**config.mk**
```make
export PLATFORM = asap7
export DESIGN_NAME = fb_access_arbiter_flat
export DESIGN_NICKNAME = d
export VERILOG_FILES = /design/src/rtl/fb_pkg.sv /design/src/rtl/fb_access_arbiter_if.sv /design/src/rtl/fb_xy_map.sv /design/src/rtl/fb_access_arbiter.sv /design/src/flat_wrapper.sv
export SDC_FILE = /design/constraint.sdc
export NUM_CORES = 1
export LEC_CHECK = 0
export BUFFER_PORTS_ARGS = -buffer_cell BUFx4_ASAP7_75t_R
export CAP_MARGIN = 20
export CELL_PAD_IN_SITES_DETAIL_PLACEMENT = 0
export CELL_PAD_IN_SITES_GLOBAL_PLACEMENT = 1
export CORE_ASPECT_RATIO = 0.6
export CORE_MARGIN = 1.5
export CORE_UTILIZATION = 33
export CORNER = BC
export CTS_CLUSTER_DIAMETER = 5
export CTS_CLUSTER_SIZE = 30
export DETAILED_ROUTE_END_ITERATION = 8
export PLACE_DENSITY_LB_ADDON = 0.1
export REMOVE_ABC_BUFFERS = 1
export SLEW_MARGIN = 5
export SYNTH_ARGS = -nofsm -noshare
export SYNTH_HDL_FRONTEND = slang
export SYNTH_HIERARCHICAL = 1
export SYNTH_MINIMUM_KEEP_SIZE = 0
export SYNTH_SLANG_ARGS = --single-unit
```
**constraint.sdc**
```tcl
# times in ps, capacitances in fF
create_clock -name clk -period 210 [get_ports clk]
set_clock_uncertainty 20 [all_clocks]
set_input_delay 10.5 -clock clk [delete_from_list [all_inputs] [get_ports clk]]
set_output_delay 10.5 -clock clk [all_outputs]
set_load 2 [all_outputs]
```
**src/rtl/fb_pkg.sv**
```systemverilog
// Shared framebuffer definitions: geometry, request payload and read-owner tags.
// Imported by the arbiter, its request interface and the (x, y) mapper.
package fb_pkg;

  localparam int FB_WIDTH  = 1024;
  localparam int FB_HEIGHT = 512;
  localparam int WORD_W    = 16;
  localparam int ADDR_W    = 10;
  localparam int X_W       = 10;
  localparam int Y_W       = 9;

  // One framebuffer access as presented to the BRAM port.
  typedef struct packed {
    logic              we;
    logic [X_W-1:0]    x;
    logic [Y_W-1:0]    y;
    logic [WORD_W-1:0] wdata;
    logic [WORD_W-1:0] wmask;
  } fb_req_t;

  // Which requester owns the read currently in flight to the BRAM.
  typedef enum logic [1:0] {
    OWN_NONE = 2'd0,
    OWN_SCAN = 2'd1,
    OWN_HOST = 2'd2
  } fb_owner_e;

  // y[8:7] selects one of four banks; encoded one-hot.
  function automatic logic [3:0] fb_bank_onehot(input logic [1:0] sel);
    return 4'b0001 << sel;
  endfunction

endpackage

```
**src/rtl/fb_access_arbiter_if.sv**
```systemverilog
// Requester-side bus of the framebuffer arbiter: scanout read port and host
// read/write port.
//
// Handshake rules:
//   scan: scan_req is a level; each cycle it is high with scan_gnt high one word
//         is accepted. A cycle with scan_req high and scan_gnt low is dropped,
//         not queued; the scanout side re-presents it.
//   host: valid/ready. host_valid, once raised, is held with a stable payload
//         (host_we/x/y/wdata/wmask) until a cycle where host_ready is high; that
//         cycle is the transfer. host_ready may be high only when host_valid is.
//   read return: scan_rvalid/host_rvalid pulse one cycle per accepted read, two
//         cycles after the accepting cycle, in acceptance order; rdata is only
//         meaningful (and otherwise zero) while the matching rvalid is high.
interface fb_access_arbiter_if;
  import fb_pkg::*;

  logic              scan_req;
  logic [X_W-1:0]    scan_x;
  logic [Y_W-1:0]    scan_y;
  logic              scan_gnt;
  logic              scan_rvalid;
  logic [WORD_W-1:0] scan_rdata;

  logic              host_valid;
  logic              host_ready;
  logic              host_we;
  logic [X_W-1:0]    host_x;
  logic [Y_W-1:0]    host_y;
  logic [WORD_W-1:0] host_wdata;
  logic [WORD_W-1:0] host_wmask;
  logic              host_rvalid;
  logic [WORD_W-1:0] host_rdata;

  // Requester side (scanout pipeline and host/draw engine).
  modport master (
    output scan_req, scan_x, scan_y,
    input  scan_gnt, scan_rvalid, scan_rdata,
    output host_valid, host_we, host_x, host_y, host_wdata, host_wmask,
    input  host_ready, host_rvalid, host_rdata
  );

  // Arbiter side.
  modport slave (
    input  scan_req, scan_x, scan_y,
    output scan_gnt, scan_rvalid, scan_rdata,
    input  host_valid, host_we, host_x, host_y, host_wdata, host_wmask,
    output host_ready, host_rvalid, host_rdata
  );

endinterface

```
**src/rtl/fb_xy_map.sv**
```systemverilog
// Pure combinational pixel (x, y) to BRAM location mapping for the 1bpp
// 1024x512 framebuffer: bank from y[8:7] (one-hot), block from y[6:4],
// word address {y[3:0], x[9:4]}. x[3:0] selects a pixel inside the word and
// does not affect the location.
module fb_xy_map
  import fb_pkg::*;
(
  input  logic [X_W-1:0]    x_i,
  input  logic [Y_W-1:0]    y_i,
  output logic [3:0]        bank_o,
  output logic [2:0]        block_o,
  output logic [ADDR_W-1:0] addr_o
);

  logic unused_x_lsb;

  assign bank_o       = fb_bank_onehot(y_i[8:7]);
  assign block_o      = y_i[6:4];
  assign addr_o       = {y_i[3:0], x_i[9:4]};
  assign unused_x_lsb = ^x_i[3:0];

endmodule

```
**src/rtl/fb_access_arbiter.sv**
```systemverilog
// Framebuffer BRAM port arbiter between display scanout (priority reads) and
// the host/draw engine (reads and masked writes). Grants are decided
// combinationally, the BRAM port is driven from registers one cycle later, and
// read data is steered back to its owner two cycles after the grant.
// The host is forced through after STARVE_LIMIT consecutive denials.
// Optional build macro FB_ARB_STATS_EN adds saturating grant/conflict counters.
module fb_access_arbiter
  import fb_pkg::*;
#(
  parameter int STARVE_LIMIT = 8,
  parameter int CNT_W        = 16
)(
  input  logic                clk,
  input  logic                rst,
  fb_access_arbiter_if.slave  req_if,
  output logic [3:0]          bram_bank,
  output logic [2:0]          bram_block,
  output logic [ADDR_W-1:0]   bram_addr,
  output logic                bram_en,
  output logic                bram_we,
  output logic [WORD_W-1:0]   bram_wdata,
  output logic [WORD_W-1:0]   bram_wmask,
  input  logic [WORD_W-1:0]   bram_rdata,
`ifdef FB_ARB_STATS_EN
  input  logic                stat_clr,
  output logic [CNT_W-1:0]    stat_scan_cnt,
  output logic [CNT_W-1:0]    stat_host_cnt,
  output logic [CNT_W-1:0]    stat_conflict_cnt,
`endif
  output fb_owner_e           dbg_owner
);

  localparam int STARVE_W = $clog2(STARVE_LIMIT + 1);
  localparam logic [STARVE_W-1:0] STARVE_MAX = STARVE_W'(STARVE_LIMIT);

  logic [STARVE_W-1:0] starve_q, starve_d;
  logic                host_force;
  logic                scan_gnt;
  logic                host_gnt;
  fb_req_t             sel_req;

  logic [3:0]          map_bank;
  logic [2:0]          map_block;
  logic [ADDR_W-1:0]   map_addr;

  logic [3:0]          bank_q;
  logic [2:0]          block_q;
  logic [ADDR_W-1:0]   addr_q;
  logic                en_q;
  logic                we_q;
  logic [WORD_W-1:0]   wdata_q;
  logic [WORD_W-1:0]   wmask_q;
  fb_owner_e           owner_q;
  logic                scan_rvalid_q;
  logic                host_rvalid_q;

  // Scanout wins unless the host has waited STARVE_LIMIT cycles in a row.
  assign host_force = req_if.host_valid && (starve_q == STARVE_MAX);
  assign scan_gnt   = req_if.scan_req && !host_force;
  assign host_gnt   = req_if.host_valid && !scan_gnt;

  // Host denial counter: counts consecutive denied cycles, clears otherwise.
  always_comb begin
    starve_d = '0;
    if (req_if.host_valid && !host_gnt) begin
      starve_d = (starve_q == STARVE_MAX) ? starve_q : starve_q + STARVE_W'(1);
    end
  end

  // Starvation counter register.
  always_ff @(posedge clk or posedge rst) begin
    if (rst) starve_q <= '0;
    else     starve_q <= starve_d;
  end

  // Payload of whichever requester is granted (scan payload when none is).
  always_comb begin
    sel_req.we    = 1'b0;
    sel_req.x     = req_if.scan_x;
    sel_req.y     = req_if.scan_y;
    sel_req.wdata = '0;
    sel_req.wmask = '0;
    if (host_gnt) begin
      sel_req.we    = req_if.host_we;
      sel_req.x     = req_if.host_x;
      sel_req.y     = req_if.host_y;
      sel_req.wdata = req_if.host_wdata;
      sel_req.wmask = req_if.host_wmask;
    end
  end

  fb_xy_map u_xy_map (
    .x_i     (sel_req.x),
    .y_i     (sel_req.y),
    .bank_o  (map_bank),
    .block_o (map_block),
    .addr_o  (map_addr)
  );

  // Issue stage and read-owner tag machine: registers the granted access onto
  // the BRAM port, tags reads with their owner, and one cycle later turns the
  // tag into the owner's rvalid pulse. Reset drops any read still in flight.
  always_ff @(posedge clk or posedge rst) begin
    if (rst) begin
      bank_q        <= 4'b0001;
      block_q       <= '0;
      addr_q        <= '0;
      en_q          <= 1'b0;
      we_q          <= 1'b0;
      wdata_q       <= '0;
      wmask_q       <= '0;
      owner_q       <= OWN_NONE;
      scan_rvalid_q <= 1'b0;
      host_rvalid_q <= 1'b0;
    end else begin
      scan_rvalid_q <= (owner_q == OWN_SCAN);
      host_rvalid_q <= (owner_q == OWN_HOST);
      if (scan_gnt || host_gnt) begin
        bank_q  <= map_bank;
        block_q <= map_block;
        addr_q  <= map_addr;
        en_q    <= 1'b1;
        we_q    <= sel_req.we;
        wdata_q <= sel_req.wdata;
        wmask_q <= sel_req.wmask;
        if (sel_req.we)    owner_q <= OWN_NONE;
        else if (host_gnt) owner_q <= OWN_HOST;
        else               owner_q <= OWN_SCAN;
      end else begin
        en_q    <= 1'b0;
        we_q    <= 1'b0;
        owner_q <= OWN_NONE;
      end
    end
  end

  assign req_if.scan_gnt    = scan_gnt;
  assign req_if.host_ready  = host_gnt;
  assign req_if.scan_rvalid = scan_rvalid_q;
  assign req_if.host_rvalid = host_rvalid_q;
  // The BRAM output register supplies the data; it is steered to its owner
  // and zero elsewhere so a word never appears on the other requester's bus.
  assign req_if.scan_rdata  = scan_rvalid_q ? bram_rdata : '0;
  assign req_if.host_rdata  = host_rvalid_q ? bram_rdata : '0;

  assign bram_bank  = bank_q;
  assign bram_block = block_q;
  assign bram_addr  = addr_q;
  assign bram_en    = en_q;
  assign bram_we    = we_q;
  assign bram_wdata = wdata_q;
  assign bram_wmask = wmask_q;
  assign dbg_owner  = owner_q;

`ifdef FB_ARB_STATS_EN
  logic [CNT_W-1:0] scan_cnt_q;
  logic [CNT_W-1:0] host_cnt_q;
  logic [CNT_W-1:0] conflict_cnt_q;

  // Saturating usage counters with synchronous clear.
  always_ff @(posedge clk or posedge rst) begin
    if (rst) begin
      scan_cnt_q     <= '0;
      host_cnt_q     <= '0;
      conflict_cnt_q <= '0;
    end else if (stat_clr) begin
      scan_cnt_q     <= '0;
      host_cnt_q     <= '0;
      conflict_cnt_q <= '0;
    end else begin
      if (scan_gnt && (scan_cnt_q != '1)) scan_cnt_q <= scan_cnt_q + CNT_W'(1);
      if (host_gnt && (host_cnt_q != '1)) host_cnt_q <= host_cnt_q + CNT_W'(1);
      if (req_if.scan_req && req_if.host_valid && (conflict_cnt_q != '1))
        conflict_cnt_q <= conflict_cnt_q + CNT_W'(1);
    end
  end

  assign stat_scan_cnt     = scan_cnt_q;
  assign stat_host_cnt     = host_cnt_q;
  assign stat_conflict_cnt = conflict_cnt_q;
`endif

endmodule

```
**src/flat_wrapper.sv**
```systemverilog
// flat-port wrapper written by rule: the top's interface ports become plain ports
module fb_access_arbiter_flat import fb_pkg::*;
#(
  parameter int STARVE_LIMIT = 8,
  parameter int CNT_W        = 16
)
  (clk, rst, bram_bank, bram_block, bram_addr, bram_en, bram_we, bram_wdata, bram_wmask, bram_rdata, dbg_owner, req_if_scan_req, req_if_scan_x, req_if_scan_y, req_if_scan_gnt, req_if_scan_rvalid, req_if_scan_rdata, req_if_host_valid, req_if_host_we, req_if_host_x, req_if_host_y, req_if_host_wdata, req_if_host_wmask, req_if_host_ready, req_if_host_rvalid, req_if_host_rdata);
  fb_access_arbiter_if req_if_i ();
  input  logic clk;
  input  logic rst;
  output logic [3:0] bram_bank;
  output logic [2:0] bram_block;
  output logic [ADDR_W-1:0] bram_addr;
  output logic bram_en;
  output logic bram_we;
  output logic [WORD_W-1:0] bram_wdata;
  output logic [WORD_W-1:0] bram_wmask;
  input  logic [WORD_W-1:0] bram_rdata;
  output fb_owner_e dbg_owner;
  input wire logic [$bits(req_if_i.scan_req)-1:0] req_if_scan_req;
  input wire logic [$bits(req_if_i.scan_x)-1:0] req_if_scan_x;
  input wire logic [$bits(req_if_i.scan_y)-1:0] req_if_scan_y;
  output wire logic [$bits(req_if_i.scan_gnt)-1:0] req_if_scan_gnt;
  output wire logic [$bits(req_if_i.scan_rvalid)-1:0] req_if_scan_rvalid;
  output wire logic [$bits(req_if_i.scan_rdata)-1:0] req_if_scan_rdata;
  input wire logic [$bits(req_if_i.host_valid)-1:0] req_if_host_valid;
  input wire logic [$bits(req_if_i.host_we)-1:0] req_if_host_we;
  input wire logic [$bits(req_if_i.host_x)-1:0] req_if_host_x;
  input wire logic [$bits(req_if_i.host_y)-1:0] req_if_host_y;
  input wire logic [$bits(req_if_i.host_wdata)-1:0] req_if_host_wdata;
  input wire logic [$bits(req_if_i.host_wmask)-1:0] req_if_host_wmask;
  output wire logic [$bits(req_if_i.host_ready)-1:0] req_if_host_ready;
  output wire logic [$bits(req_if_i.host_rvalid)-1:0] req_if_host_rvalid;
  output wire logic [$bits(req_if_i.host_rdata)-1:0] req_if_host_rdata;
  assign req_if_i.scan_req = req_if_scan_req;
  assign req_if_i.scan_x = req_if_scan_x;
  assign req_if_i.scan_y = req_if_scan_y;
  assign req_if_scan_gnt = req_if_i.scan_gnt;
  assign req_if_scan_rvalid = req_if_i.scan_rvalid;
  assign req_if_scan_rdata = req_if_i.scan_rdata;
  assign req_if_i.host_valid = req_if_host_valid;
  assign req_if_i.host_we = req_if_host_we;
  assign req_if_i.host_x = req_if_host_x;
  assign req_if_i.host_y = req_if_host_y;
  assign req_if_i.host_wdata = req_if_host_wdata;
  assign req_if_i.host_wmask = req_if_host_wmask;
  assign req_if_host_ready = req_if_i.host_ready;
  assign req_if_host_rvalid = req_if_i.host_rvalid;
  assign req_if_host_rdata = req_if_i.host_rdata;
  fb_access_arbiter #(.STARVE_LIMIT(STARVE_LIMIT), .CNT_W(CNT_W)) u_core (.clk(clk), .rst(rst), .req_if(req_if_i), .bram_bank(bram_bank), .bram_block(bram_block), .bram_addr(bram_addr), .bram_en(bram_en), .bram_we(bram_we), .bram_wdata(bram_wdata), .bram_wmask(bram_wmask), .bram_rdata(bram_rdata), .dbg_owner(dbg_owner));
endmodule
```
==> reports/summary.txt, run 1 <==
CP Cell Sequence -> NAND2x1, OR3x2, BUFx6f, OA21x2, BUFx6f
Worst Hold Slack -> 1.13 ps
Row count -> 33
DR vias -> 4,698
M2 global-route usage -> 16.9%
Critical Path RT -> 180 ps
Slew Limit Headroom -> 75.6%
DR WL/cell -> 1.92 um
Total global-route track usage -> 8.03%
CP peak stage delay -> 53 ps
Finished Cell Area -> 82.3 sq um
Final setup viols -> 2
Vias in the first global route -> 4,445
TritonRoute pass-1 iters -> 4
Maximum number of pins on one net before global-route repair -> 33
Mapped Area -> 47.4 sq um
Syn. warnings -> 34
# IOs -> 180
CTS HTree Levels -> 3
Syn Inst Count -> 347
Setup ws final -> -5.10 ps
Max Freq -> 4650 MHz
VDD IR max -> 0.00388 V
Drt via density -> 5.81
Cell mode on critical path -> BUFx6f
CP endpoint kind -> primary output
CTS tree -> built
N_diodes -> 0
P&R area growth vs syn -> 73.6%
Failing checks -> negative setup slack
Total gr overflow -> 0
Clock root cell -> BUFx4
P_leak -> 0.0470 uW
Outcome -> finished with violations
First-pass GRT wire length -> 2.32 mm
P per Cell Area -> 12,600 mW/mm^2
Top delay family on crit path -> flip-flops
Core area -> 138 sq um
M3 Track Usage GR -> 15.6%
Avg Cell Area, Syn -> 0.137 sq um
Buf+Inv Stages, Crit Path -> 2
CTS clock-pin slew for the worst setup and hold paths -> 17 ps
Worst hold path type -> in -> async
# clock sinks -> 59
Most common cell after layout, fill and taps aside -> BUFx4
Final wirelength -> 1.55 mm
Die Y -> 12.3 um
RSZ-0062 raised after global routing -> true
Total Nets Final -> 828
HPWL Detailed -> 1.05 mm
Worst Path Max Fanout -> 4
PortBufs -> 171
Final min period -> 215 ps
Crit-path slowest cell -> DFFASRHQNx1
Fin. max-slew vios -> 0
Die Wd -> 18.5 um
Worst slew pin tran -> 77.9 ps
GR Util M4 -> 4.27%
Grt peak-use layer -> M2
DRC Markers -> 0
Die ar. -> 227 sq um
Fin crit share -> 102%
CTS Buf Count -> 9
Routed Antenna Nets -> 0
Commonest non-fill, non-tap cells in the layout -> BUFx4 (179), BUFx2 (167), AND2x2 (97), INVx1 (60)
Initial core utilization -> 34.5%
Worst Path Arrival -> 185 ps
Hold Vio Cnt, Final -> 0
Max_cap viols -> 0
Initial DRC count -> 97
Critical path class -> reg -> out
Area after DPL -> 67.2 sq um
Clock latency on the worst-skew pair -> 46 ps
CTS max path bufs -> 2
Share of layout cells above drive strength 1 -> 68.7%
Critical path launch point type -> register
Placer Congestion -> 0.549
## final cells by class
type | instances | area, sq um
fillers | 765 | 55.3
repair buffers | 362 | 32.3
flip-flops and latches | 59 | 22.4
multi-input cells | 183 | 18.8
inverters | 63 | 2.80
tie cells | 59 | 2.58
well taps | 66 | 1.92
clock buffers | 9 | 0.919
clock inverters | 7 | 0.627
## path summary, 6_finish.rpt
| check | from | to | slack [ps] | cells past startpoint |
|---|---|---|---|---|
| worst max-delay path | u_core/starve_q[1] | req_if_scan_gnt | -5 | 5 |
| worst min-delay path | rst | u_core/bram_wdata[12] | 1 | 6 |
| worst max register to register | u_core/starve_q[1] | u_core/bram_bank[2] | 3 | 7 |
| worst min register to register | u_core/dbg_owner[0] | u_core/req_if.host_rvalid | 23 | 1 |
| max in group asynchronous | rst | u_core/bram_bank[0] | 138 | 6 |
| min in group clk | req_if_host_wdata[7] | u_core/bram_wdata[7] | 2 | 5 |
## report_power, final
part	switching, uW	internal, uW
clock network	189	125
registers	9.47	329
logic	149	236
## state kept, by name, summed over array words and instances (netlist names)
signal / cells
u_core/bram_wdata: 16
u_core/bram_wmask: 16
u_core/bram_addr: 10
u_core/bram_bank: 4
u_core/starve_q: 4
u_core/bram_block: 3
u_core/dbg_owner: 2
u_core/bram_en: 1
u_core/bram_we: 1
u_core/req_if.host_rvalid: 1
u_core/req_if.scan_rvalid: 1
## per-layer routing
layer  share of wire, %  wire (um)
M7                    0          0
M6                    0          0
M5                  5.4         84
M4                   10        160
M3                   47        720
M2                   38        583
## worst register-to-register path, stage by stage (launching register included)
cell         delay, ps
DFFASRHQNx1         53
AND2x4              20
AO31x2              20
BUFx6f              17
AO221x2             29
INVx2                9
AND2x4              14
AO21x1              13
## what timing repair did
action / CTS / global route
gates cloned: 2 / 0
endpoints found under the setup margin: 3 / 5
setup buffers: 7 / 2
hold buffers: 129 / 38
gates resized for setup: 9 / 3
pin swaps: 3 / 2
hold endpoints to repair: 113 / 30
## metrics by stage
step                utilization, %  instances  setup WS, ps  setup TNS [ps]  total power, uW
global placement              48.8        614          4.33               0              654
floorplan                        -        364         -28.7            -194              496
finish                        59.8        808         -5.10           -7.86             1040
global route                  59.8        808         -11.4           -19.8             1070
detailed placement            48.8        614          1.23               0              655
CTS                           57.6        768         -6.03           -8.66             1030
(Power assumes the default switching activity.)
==> run 2, diff against run 1 <==
- SKIP_LAST_GASP: default -> 1
==> reports/summary.txt, run 2 (same netlist as run 1, synthesis figures left out) <==
Outcome -> finished with violations
Failing checks -> negative setup slack
Critical path launch point type -> register
Critical path class -> reg -> out
DRC Markers -> 0
CTS tree -> built
Total gr overflow -> 0
RSZ-0062 raised after global routing -> true
Initial DRC count -> 110
DR vias -> 4,635
Initial core utilization -> 34.5%
Final min period -> 215 ps
# IOs -> 180
CTS max path bufs -> 2
Share of layout cells above drive strength 1 -> 68.7%
Commonest non-fill, non-tap cells in the layout -> BUFx4 (179), BUFx2 (167), AND2x2 (97), INVx1 (60)
CTS HTree Levels -> 3
M3 routed WL -> 713 um
Routed Antenna Nets -> 0
P_leak -> 0.0470 uW
Worst hold path type -> in -> async
Hold Vio Cnt, Final -> 0
DR WL/cell -> 1.91 um
Worst slew pin tran -> 78.1 ps
CTS clock-pin slew for the worst setup and hold paths -> 17 ps
P&R area growth vs syn -> 73.6%
# clock sinks -> 59
Row count -> 33
Fin. max-slew vios -> 0
Design Power -> 1040 uW
Worst Path Max Fanout -> 4
Clock share of power -> 30.3%
Clock root cell -> BUFx4
Max Freq -> 4650 MHz
Post-layout instance count excluding filler cells -> 808
Core area -> 138 sq um
Maximum number of pins on one net before global-route repair -> 33
N_diodes -> 0
PortBufs -> 171
Slew Limit Headroom -> 75.6%
Die Y -> 12.3 um
HPWL Detailed -> 1.05 mm
Placer Congestion -> 0.549
Int Pwr -> 690 uW
Vias in the first global route -> 4,445
Switching share of power -> 33.5%
Final setup viols -> 2
VDD IR max -> 0.00408 V
CP endpoint kind -> primary output
WL M4 -> 160 um
Max_cap viols -> 0
Total Nets Final -> 828
P per Cell Area -> 12,600 mW/mm^2
DRT M2 WL -> 585 um
Placed insts -> 614
NetSw -> 348 uW
Die Wd -> 18.5 um
Most common cell after layout, fill and taps aside -> BUFx4
Die ar. -> 227 sq um
Fillcell total -> 770
TritonRoute pass-1 iters -> 4
Total global-route track usage -> 8.04%
Critical Path RT -> 180 ps
Clock latency on the worst-skew pair -> 47 ps
Worst Path Arrival -> 184 ps
Final wirelength -> 1.54 mm
Combinational fraction of design power -> 37.1%
CTS Buf Count -> 9
Sequential share of power -> 32.6%
Fin crit share -> 102%
Setup ws final -> -4.97 ps
First-pass GRT wire length -> 2.33 mm
Drt via density -> 5.74
run 2: cell counts in the layout (fill, tap and decap cells not counted):
Identical to the previous run, type by type.
run 2: worst paths after layout:
check | start | to | slack [ps] | cells after the start
max | u_core/starve_q[1] | req_if_scan_gnt | -5 | 5
min | rst | u_core/bram_wmask[4] | 2 | 6
max reg2reg | u_core/starve_q[1] | u_core/bram_bank[2] | 3 | 7
min reg2reg | u_core/dbg_owner[0] | u_core/req_if.host_rvalid | 23 | 1
max in group asynchronous | rst | u_core/bram_bank[0] | 137 | 6
min in group clk | req_if_host_wdata[7] | u_core/bram_wdata[7] | 2 | 5
run 2: area by class of cell:
type	instances	area, sq um	share of cell area [%]
clock buffers	9	0.919	1.12
clock inverters	7	0.627	0.762
inverters	63	2.80	3.40
multi-input cells	183	18.8	22.8
flip-flops and latches	59	22.4	27.2
well taps	66	1.92	2.34
tie cells	59	2.58	3.13
repair buffers	362	32.3	39.3
run 2: repair_timing:
item / 4_1_cts / 5_1_grt
gates cloned: 2 / 0
pin swaps: 3 / 2
endpoints found under the setup margin: 3 / 5
resized for setup: 7 / 5
endpoints found under the hold margin: 113 / 30
hold buffers: 129 / 38
setup buffers: 7 / 2
run 2: power by group through the flow:
stage                     Sequential [uW]  Clock, uW  Combinational, uW
after global placement                347          0                307
final                                 338        314                386
after global routing                  340        330                403
after detailed placement              347          0                308
after CTS                             339        318                369
after floorplan                       347          0                149
run 2: worst max-delay path, stage by stage, from the launching register on:
cell         delay (ps)
DFFASRHQNx1          53
NAND2x1              11
OR3x2                27
BUFx6f               14
OA21x2               19
BUFx6f               13
run 2: layer usage:
layer  GRT usage [%]  share of wire [%]
M7                 0                  0
M6                 0                  0
M5              2.62                5.4
M4              4.27                 10
M3              15.6                 46
M2              16.9                 38
run 2: stage by stage:
stage / TNS (ps) / util (%) / setup WS, ps / hold slack (ps) / cell area, sq um
floorplan: -194 / - / -28.7 / -10.7 / 46.4
global placement: 0 / 48.8 / 4.33 / 5.11 / 67.2
detailed placement: 0 / 48.8 / 1.23 / 4.84 / 67.2
CTS: -10.8 / 57.6 / -6.03 / -14.5 / 79.2
global route: -19.9 / 59.8 / -11.4 / 0.0459 / 82.3
finish: -7.72 / 59.8 / -4.97 / 1.62 / 82.3
